### config.mk
export PLATFORM = ihp-sg13g2
export DESIGN_NAME = decode_stage
export DESIGN_NICKNAME = d
export VERILOG_FILES = /design/src/rtl/mips_pkg.sv /design/src/rtl/reg_file.sv /design/src/rtl/decode_stage.sv
export SDC_FILE = /design/constraint.sdc
export NUM_CORES = 2
export LEC_CHECK = 0
export ABC_AREA = 1
export BUFFER_PORTS_ARGS = -buffer_cell sg13g2_buf_2
export CAP_MARGIN = 40
export CORE_MARGIN = 20
export CORE_UTILIZATION = 46
export DETAILED_ROUTE_END_ITERATION = 7
export MAX_ROUTING_LAYER = Metal4
export PLACE_DENSITY_LB_ADDON = 0.25
export SETUP_SLACK_MARGIN = 0.3
export SYNTH_ARGS = -nofsm -noshare
export SYNTH_HDL_FRONTEND = slang
export SYNTH_HIERARCHICAL = 1
export SYNTH_SLANG_ARGS = --single-unit
### constraint.sdc
create_clock -name clock -period 23.7 [get_ports clock]
set_clock_uncertainty 0.05 [all_clocks]
set_input_delay 0 -clock clock [delete_from_list [all_inputs] [get_ports clock]]
set_output_delay 0 -clock clock [all_outputs]
set_load 0.01 [all_outputs]
### src/rtl/mips_pkg.sv
// Shared MIPS decode constants, control bundle and decode helpers.
// Used by decode_stage and its register file.
package mips_pkg;

  localparam int REG_COUNT = 32;

  localparam logic [5:0] OP_RTYPE = 6'h00;
  localparam logic [5:0] OP_LW    = 6'h23;
  localparam logic [5:0] OP_SW    = 6'h2B;
  localparam logic [5:0] OP_BEQ   = 6'h04;
  localparam logic [5:0] OP_ADDI  = 6'h08;
  localparam logic [5:0] OP_HALT  = 6'h3F;

  localparam logic [1:0] ALU_ADD   = 2'b00;
  localparam logic [1:0] ALU_SUB   = 2'b01;
  localparam logic [1:0] ALU_FUNCT = 2'b10;

  typedef enum logic [1:0] {
    DEST_NONE,
    DEST_RT,
    DEST_RD
  } dest_sel_e;

  typedef struct packed {
    logic       reg_write;
    logic       mem_read;
    logic       mem_write;
    logic       mem_to_reg;
    logic       branch;
    logic       alu_src;
    logic [1:0] alu_op;
    logic       illegal;
    logic       is_end;
  } ctrl_t;

  function automatic ctrl_t decode_ctrl(input logic [5:0] op);
    ctrl_t c;
    c = '0;
    case (op)
      OP_RTYPE: begin
        c.reg_write = 1'b1;
        c.alu_op    = ALU_FUNCT;
      end
      OP_LW: begin
        c.reg_write  = 1'b1;
        c.mem_read   = 1'b1;
        c.mem_to_reg = 1'b1;
        c.alu_src    = 1'b1;
        c.alu_op     = ALU_ADD;
      end
      OP_SW: begin
        c.mem_write = 1'b1;
        c.alu_src   = 1'b1;
        c.alu_op    = ALU_ADD;
      end
      OP_BEQ: begin
        c.branch = 1'b1;
        c.alu_op = ALU_SUB;
      end
      OP_ADDI: begin
        c.reg_write = 1'b1;
        c.alu_src   = 1'b1;
        c.alu_op    = ALU_ADD;
      end
      OP_HALT: c.is_end = 1'b1;
      // Unknown opcodes travel down the pipe as a flagged NOP.
      default: c.illegal = 1'b1;
    endcase
    return c;
  endfunction

  function automatic dest_sel_e dest_select(input logic [5:0] op);
    dest_sel_e d;
    case (op)
      OP_RTYPE:        d = DEST_RD;
      OP_LW, OP_ADDI:  d = DEST_RT;
      default:         d = DEST_NONE;
    endcase
    return d;
  endfunction

  function automatic logic [31:0] sign_ext16(input logic [15:0] v);
    return {{16{v[15]}}, v};
  endfunction

endpackage

### src/rtl/reg_file.sv
// 32x32 register file: two asynchronous read ports, one synchronous write
// port; register 0 is hard-wired to zero.
module reg_file
  import mips_pkg::*;
(
  input  logic        i_clock,
  input  logic        i_start,
  input  logic        i_wr_en,
  input  logic [4:0]  i_wr_addr,
  input  logic [31:0] i_wr_data,
  input  logic [4:0]  i_rd_addr0,
  input  logic [4:0]  i_rd_addr1,
  output logic [31:0] o_rd_data0,
  output logic [31:0] o_rd_data1
);

  logic [31:0] w_regs [REG_COUNT];

  assign w_regs[0] = '0;

  genvar gi;
  for (gi = 1; gi < REG_COUNT; gi++) begin : g_reg
    logic [31:0] r_q;

    always_ff @(posedge i_clock or posedge i_start) begin
      if (i_start) begin
        r_q <= '0;
      end else if (i_wr_en && (i_wr_addr == 5'(gi))) begin
        r_q <= i_wr_data;
      end
    end

    assign w_regs[gi] = r_q;
  end

  assign o_rd_data0 = w_regs[i_rd_addr0];
  assign o_rd_data1 = w_regs[i_rd_addr1];

endmodule

### src/rtl/decode_stage.sv
// MIPS decode stage: valid/ready in and out, load-use stall, halt latch.
// Define WB_BYPASS_EN to forward same-cycle writeback data into operands.
module decode_stage
  import mips_pkg::*;
#(
  parameter int PC_W = 4
) (
  input  logic            clock,
  input  logic            start,
  input  logic            if_valid,
  output logic            if_ready,
  input  logic [31:0]     if_instr,
  input  logic [PC_W-1:0] if_pc,
  input  logic            wb_en,
  input  logic [4:0]      wb_addr,
  input  logic [31:0]     wb_data,
  output logic            id_valid,
  input  logic            id_ready,
  output logic [PC_W-1:0] id_pc,
  output logic [31:0]     id_rs_data,
  output logic [31:0]     id_rt_data,
  output logic [31:0]     id_imm,
  output logic [4:0]      id_shamt,
  output logic [5:0]      id_funct,
  output logic [4:0]      id_dest,
  output logic            id_reg_write,
  output logic            id_mem_read,
  output logic            id_mem_write,
  output logic            id_mem_to_reg,
  output logic            id_branch,
  output logic            id_alu_src,
  output logic [1:0]      id_alu_op,
  output logic            id_illegal,
  output logic            id_end
);

  logic [5:0]  w_opcode;
  logic [4:0]  w_rs;
  logic [4:0]  w_rt;
  logic [4:0]  w_rd;
  ctrl_t       w_ctrl;
  logic [4:0]  w_dest;
  logic [4:0]  w_src_idx  [2];
  logic [31:0] w_rf_data  [2];
  logic [31:0] w_src_data [2];
  logic        w_hazard;
  logic        w_accept;

  logic            r_valid;
  logic            r_halted;
  logic [PC_W-1:0] r_pc;
  logic [31:0]     r_rs_data;
  logic [31:0]     r_rt_data;
  logic [31:0]     r_imm;
  logic [4:0]      r_shamt;
  logic [5:0]      r_funct;
  logic [4:0]      r_dest;
  ctrl_t           r_ctrl;

  assign w_opcode     = if_instr[31:26];
  assign w_rs         = if_instr[25:21];
  assign w_rt         = if_instr[20:16];
  assign w_rd         = if_instr[15:11];
  assign w_src_idx[0] = w_rs;
  assign w_src_idx[1] = w_rt;

  reg_file u_reg_file (
    .i_clock    (clock),
    .i_start    (start),
    .i_wr_en    (wb_en),
    .i_wr_addr  (wb_addr),
    .i_wr_data  (wb_data),
    .i_rd_addr0 (w_src_idx[0]),
    .i_rd_addr1 (w_src_idx[1]),
    .o_rd_data0 (w_rf_data[0]),
    .o_rd_data1 (w_rf_data[1])
  );

  genvar gi;
  for (gi = 0; gi < 2; gi++) begin : g_src
`ifdef WB_BYPASS_EN
    assign w_src_data[gi] = (wb_en && (wb_addr == w_src_idx[gi]) && (w_src_idx[gi] != 5'd0))
                            ? wb_data : w_rf_data[gi];
`else
    assign w_src_data[gi] = w_rf_data[gi];
`endif
  end

  always_comb begin
    w_ctrl = decode_ctrl(w_opcode);
    w_dest = 5'd0;
    case (dest_select(w_opcode))
      DEST_RT: w_dest = w_rt;
      DEST_RD: w_dest = w_rd;
      default: w_dest = 5'd0;
    endcase
  end

  // Load-use: the loaded value is not available until after execute/memory.
  always_comb begin
    w_hazard = r_valid && r_ctrl.mem_read && (r_dest != 5'd0)
               && ((w_rs == r_dest) || (w_rt == r_dest));
    if_ready = (!r_valid || id_ready) && !r_halted && !w_hazard && !start;
    w_accept = if_valid && if_ready;
  end

  always_ff @(posedge clock or posedge start) begin
    if (start) begin
      r_valid   <= 1'b0;
      r_halted  <= 1'b0;
      r_pc      <= '0;
      r_rs_data <= '0;
      r_rt_data <= '0;
      r_imm     <= '0;
      r_shamt   <= '0;
      r_funct   <= '0;
      r_dest    <= '0;
      r_ctrl    <= '0;
    end else if (w_accept) begin
      r_valid   <= 1'b1;
      r_pc      <= if_pc;
      r_rs_data <= w_src_data[0];
      r_rt_data <= w_src_data[1];
      r_imm     <= sign_ext16(if_instr[15:0]);
      r_shamt   <= if_instr[10:6];
      r_funct   <= if_instr[5:0];
      r_dest    <= w_dest;
      r_ctrl    <= w_ctrl;
      if (w_ctrl.is_end) begin
        r_halted <= 1'b1;
      end
    end else if (id_ready) begin
      r_valid <= 1'b0;
    end
  end

  assign id_valid      = r_valid;
  assign id_pc         = r_pc;
  assign id_rs_data    = r_rs_data;
  assign id_rt_data    = r_rt_data;
  assign id_imm        = r_imm;
  assign id_shamt      = r_shamt;
  assign id_funct      = r_funct;
  assign id_dest       = r_dest;
  assign id_reg_write  = r_ctrl.reg_write;
  assign id_mem_read   = r_ctrl.mem_read;
  assign id_mem_write  = r_ctrl.mem_write;
  assign id_mem_to_reg = r_ctrl.mem_to_reg;
  assign id_branch     = r_ctrl.branch;
  assign id_alu_src    = r_ctrl.alu_src;
  assign id_alu_op     = r_ctrl.alu_op;
  assign id_illegal    = r_ctrl.illegal;
  assign id_end        = r_ctrl.is_end;

endmodule

---- After elaboration in Yosys (flattened, before gate mapping) ----
Cells that the tools add are included.
word-level totals
  register bits after elaboration ......... 1,103
  latch bits .............................. 0
  bits in writable memories ............... 0
  bits in read-only memories .............. 0
  input port bits ......................... 78
  logic and storage cells ................. 162
  memories kept ........................... 0
cells by class
  add/subtract/negate cells ............... 0
  multiply operators ...................... 0
  div/mod/pow operators ................... 0
  magnitude comparators ................... 2
  equal/unequal tests ..................... 40
  shift operators ......................... 0
  muxes and demuxes ....................... 18
  bitwise operators ....................... 2
  reduce and logical (&&, ||, !) cells .... 52
operator list
  operator              number
  $bmux W32 S5          2
  $mux W32              4
  $eq A5 B5 Y1 const B  16
  $eq A5 B4 Y1 const B  8
  $logic_and A1 B1 Y1   38
  $eq A5 B3 Y1 const B  4
  $eq A6 B6 Y1 const B  3
  $ge A6 B6 Y1 const B  2
  $not A5 Y6            2
  $eq A5 B2 Y1 const B  2
  $eq A5 B5 Y1          2
  $pmux W5 S2           1
  $mux W1               9
  $pmux W2 S2           2
  $eq A6 B3 Y1 const B  1
  $eq A6 B4 Y1 const B  1
  $logic_not A6 Y1      1
  $reduce_or A3 Y1      2
  $reduce_or A6 Y1      1
  $eq A5 B1 Y1 const B  1
  $reduce_bool A5 Y1    1
  $logic_not A1 Y1      4
  $eq A2 B1 Y1 const B  1
  $eq A2 B2 Y1 const B  1
  4 further kinds       5

---- Depth between registers and ports, before layout ----
  depth after elaboration ................. 8
  depth in mapped cells ................... 15

---- Hierarchy ----
Netlist, hierarchy kept.
modules (own cells, without submodules)
  module        instances  cells each  area an instance (µm²)  seq. area each (µm²)
  reg_file      1          7,914       111,064.0               48,596.9
  decode_stage  1          535         8,565.8                 4,849.9

---- Least setup slack after synthesis ----
No wires, ideal clock.
  kind .................................... register to register
  start ................................... register r_dest[0], in the netlist id_dest[0]
  end ..................................... register r_imm[10], in the netlist id_imm[10]
  arrival time ............................ 1.036 ns
  slack ................................... 22.494 ns
  stages on the path, launching flop included .. 14
  buffers on the path ..................... 4
  clock period less this slack ............ 1.206 ns
  cell sequence ........................... dfrbpq_1 xnor2_1 nand2_1 nor2_1 nand2_1 nand2_1 nand2_2 buf_8 nand3_1 buf_8 buf_8 buf_8 nand2_1 nand2_1
on the way
  word-level cells in the longest chain between the ends .. 7
RTL lines
  element                                                    RTL line                                  source
  start: declaration                                         decode_stage.sv:57                        logic [4:0] r_dest;
  start signal: assignment                                   decode_stage.sv:127                       r_dest <= w_dest;
  $eq A5 B5 Y1 or $reduce_bool A5 Y1 (tied branches)         decode_stage.sv:102, decode_stage.sv:101
  $logic_or A1 B1 Y1 or $logic_and A1 B1 Y1 (tied branches)  decode_stage.sv:102, decode_stage.sv:101
  $logic_and A1 B1 Y1 *                                      decode_stage.sv:102                       && ((w_rs == r_dest) || (w_rt == r_dest));
  $logic_not A1 Y1 *                                         decode_stage.sv:103                       if_ready = (!r_valid || id_ready) && !r_halted && !w_hazard && !start;
  $logic_and A1 B1 Y1 * (2 in series)                        decode_stage.sv:103
  $logic_and A1 B1 Y1 *                                      decode_stage.sv:104                       w_accept = if_valid && if_ready;
  end signal: assignment                                     decode_stage.sv:124                       r_imm <= sign_ext16(if_instr[15:0]);
  end: declaration                                           decode_stage.sv:54                        logic [31:0] r_imm;
Mark *: on every way between the ends. The rest lies on a longest branch, timed or not.
A chain may end at the register's enable or synchronous reset.

==> out/metrics.cfg <==
[worst_setup_path]
cp_max_fo=8
crit_type=in -> reg
crit_required_ns=23.95
critPathMaxStageDelay_ns=0.36
cp.arrival_ns=3.28
reg2reg_setup_slack_ns=21.01
worst_setup_path_end_kind=flop
path_cells=dlygate4sd3_1 > buf_2 > buf_1 > nor2_2 > buf_1 > buf_1 > buf_1 > buf_1 > buf_1 > a22oi_1 > a21oi_1 > nor2_1 > nor2_1 > nand4_1 > nand2_1
cp_common_cell=buf_1
start_kind=input port
crit_slowest_cell=dlygate4sd3_1

[cts]
clock_latency_ns=0.44
clk_pin_slew_ns=0.02
cts_tree=built
numCtsBuffers=186
cts_setup_buffers=0
cts_resized=0
cts_hold_buf=115
cts_num_sinks=1091
root_buffer=buf_16
htree_levels=5
cts_buffer_depth=4

[place]
hpwl_mm=272
port_buffers=205
gp_congestion=0.709

[synthesis]
synth-xor-area-share_pct=0.121
synth_cells=8449
ys_types=30
yosysSeqAreaShare_pct=44.7
synth_comb_area_leader=simple AND/OR/NAND/NOR gates
synth-simple-area-share_pct=24.8
yosysWarnings=4
synthMuxAreaShare_pct=0.0607
synth.area.top_cells=dfrbpq_1 (45%), nand2_1 (16%), o21ai_1 (12%)
syn-cell-area_sq_um=120000
synthTopCellsByCount=nand2_1 (2589), o21ai_1 (1537), dfrbpq_1 (1091), a21oi_1 (652), nand3_1 (483)
synth_ff_type=dfrbpq_1
synth_top_area_share_pct=44.7
synth_compound_area_share_pct=17.1
synth_fp_nets=8527
yosysMostFrequentCell=nand2_1
ys_ff_latch=1091
syn_avg_cell_area_sq_um=14.2
synth_top_cell_by_area=dfrbpq_1

[route]
antenna_left=0
routed_wl_mm=353
vias_per_cell=6.96
wl_metal3_mm=176
wl_metal2_mm=154
drt-wirelength-per-cell_um=37.5
wl_metal4_mm=22.7
drt-initial-drc-count=4617
drtPass1Iterations=5
drc_errors=0
vias=65500

[pwr]
sw_frac_of_total_pct=21.7
power_frac_comb_pct=12.1
leakage_uw=8.78
p_seq_share_pct=55.4
irDropWorstVdd_v=0.00441
clkPwrFrac_pct=32.5
power_density_nw_per_um2=43.7
net-switching-power_uw=1220
internal_power_uw=4380

[grt]
grt_pass1_wl_mm=509
grt_pass1_vias=63100
grt_max_degree=17
grt_overflow=0
antenna_found_initial=2
grt_use_total_pct=20.1

[sta]
max_freq_mhz=330
rsz0062_at_grt=false
timing.hold.ws_ns=0.115
drv_fanout=1
worstMarginPinSlew_ns=0.703
min_period_ns=3.03
fin_setup_tns_ns=0
finalCritPeriodShare_pct=12.8
hold_violations=0
setup_viol=0
slew-limit-headroom_pct=72.0
slew_viol_final=0

[run_status]
violations=fanout limit
status=complete, but fails checks

[finish]
layout-drive-gt1-share_pct=5.01
largest_reg_flops=992
multi_input_comb_area_sq_um=50400
final-seq-area_sq_um=53400
antenna_cells=0
final_nets=9488
fill_cells=15300
syn_to_final_growth_pct=7.19
largest_register=u_reg_file/g.r_q

[worst_hold_path]
min-delay-path-class=in -> reg

[die]
ios=206
die-area_sq_um=302000
rows=134
die_h_um=550
start_util_pct=46.3
taps=0
die_w_um=550
core_area_sq_um=258000

[job]
drv_cap=0

-- final timing paths --
| kind | start | to | cells past startpoint |
|---|---|---|---|
| worst max-delay path | if_instr[17] | id_rt_data[29] | 15 |
| worst min-delay path | wb_data[26] | u_reg_file/g_reg[18].r_q[26] | 4 |
| worst max register to register | id_dest[2] | id_pc[1] | 13 |
| worst min register to register | id_rs_data[17] | id_rs_data[17] | 2 |
| max in group asynchronous | start | u_reg_file/g_reg[8].r_q[18] | 12 |
| min in group asynchronous | start | id_imm[3] | 3 |
-- stage by stage --
step	setup WS [ns]	util, %	std cells	area [sq um]	total power, uW
final	20.67	49.7	9418	128000	5610
after global routing	20.68	49.7	9418	128000	5750
after CTS	20.89	49.7	9418	128000	5570
after detailed placement	20.41	45.5	9107	117000	3760
after global placement	20.34	45.5	9107	117000	3740
after floorplan	6.83	-	8449	120000	3690
-- critical path, delay by kind of cell --
kind,cells,cell delay [ns]
buffers and inverters,8,2.22
AOI/OAI and AO/OA,2,0.20
and+or+nand+nor,5,0.84
-- layer usage --
metal	GRT usage [%]	vias to the layer above	part of all wire [%]
Metal1	-	30400	-
Metal2	32.4	32000	44
Metal3	26.3	3109	50
Metal4	0.307	0	6.4
Metal5	-	-	0
-- power by group through the flow --
stage / registers, uW / clock network (uW) / logic [uW]
2_1_floorplan: 3210 / 0 / 483
3_3_place_gp: 3110 / 0 / 631
3_5_place_dp: 3110 / 0 / 646
4_1_cts: 3100 / 1810 / 661
5_1_grt: 3130 / 1870 / 752
6_report: 3100 / 1820 / 679
-- cell usage in the layout (no fill, tap or decap) --
cell,n
nor3_1,97
a21oi_2,24
or2_1,1
buf_2,206
nor2_1,327
nand3_1,483
buf_16,196
xnor2_1,7
nand2_2,6
nand2b_1,143
nor3_2,11
mux2_1,4
a21oi_1,652
inv_1,474
a22oi_1,24
nand4_1,97
dfrbpq_1,1091
nor2_2,17
nand2_1,2589
and2_1,2
nand3b_1,3
inv_4,5
xor2_1,3
nor2b_1,42
o21ai_1,1537
nand2b_2,2
buf_1,1255
dlygate4sd3_1,115
inv_2,5
-- logic make-up after synthesis --
kind of cell    Yosys count
compound gates         2237
flops                  1091
simple gates           3820
mux                       4
buf+inv                1287
xor+xnor                 10
-- layout make-up --
type	count	area share, %
Sequential cell	1091	41.7
Inverter	484	2.08
Multi-Input combinational cell	6071	39.3
Clock buffer	196	6.93
Timing Repair Buffer	1576	10.0
No activity file was read; power rests on OpenSTA's default activity.
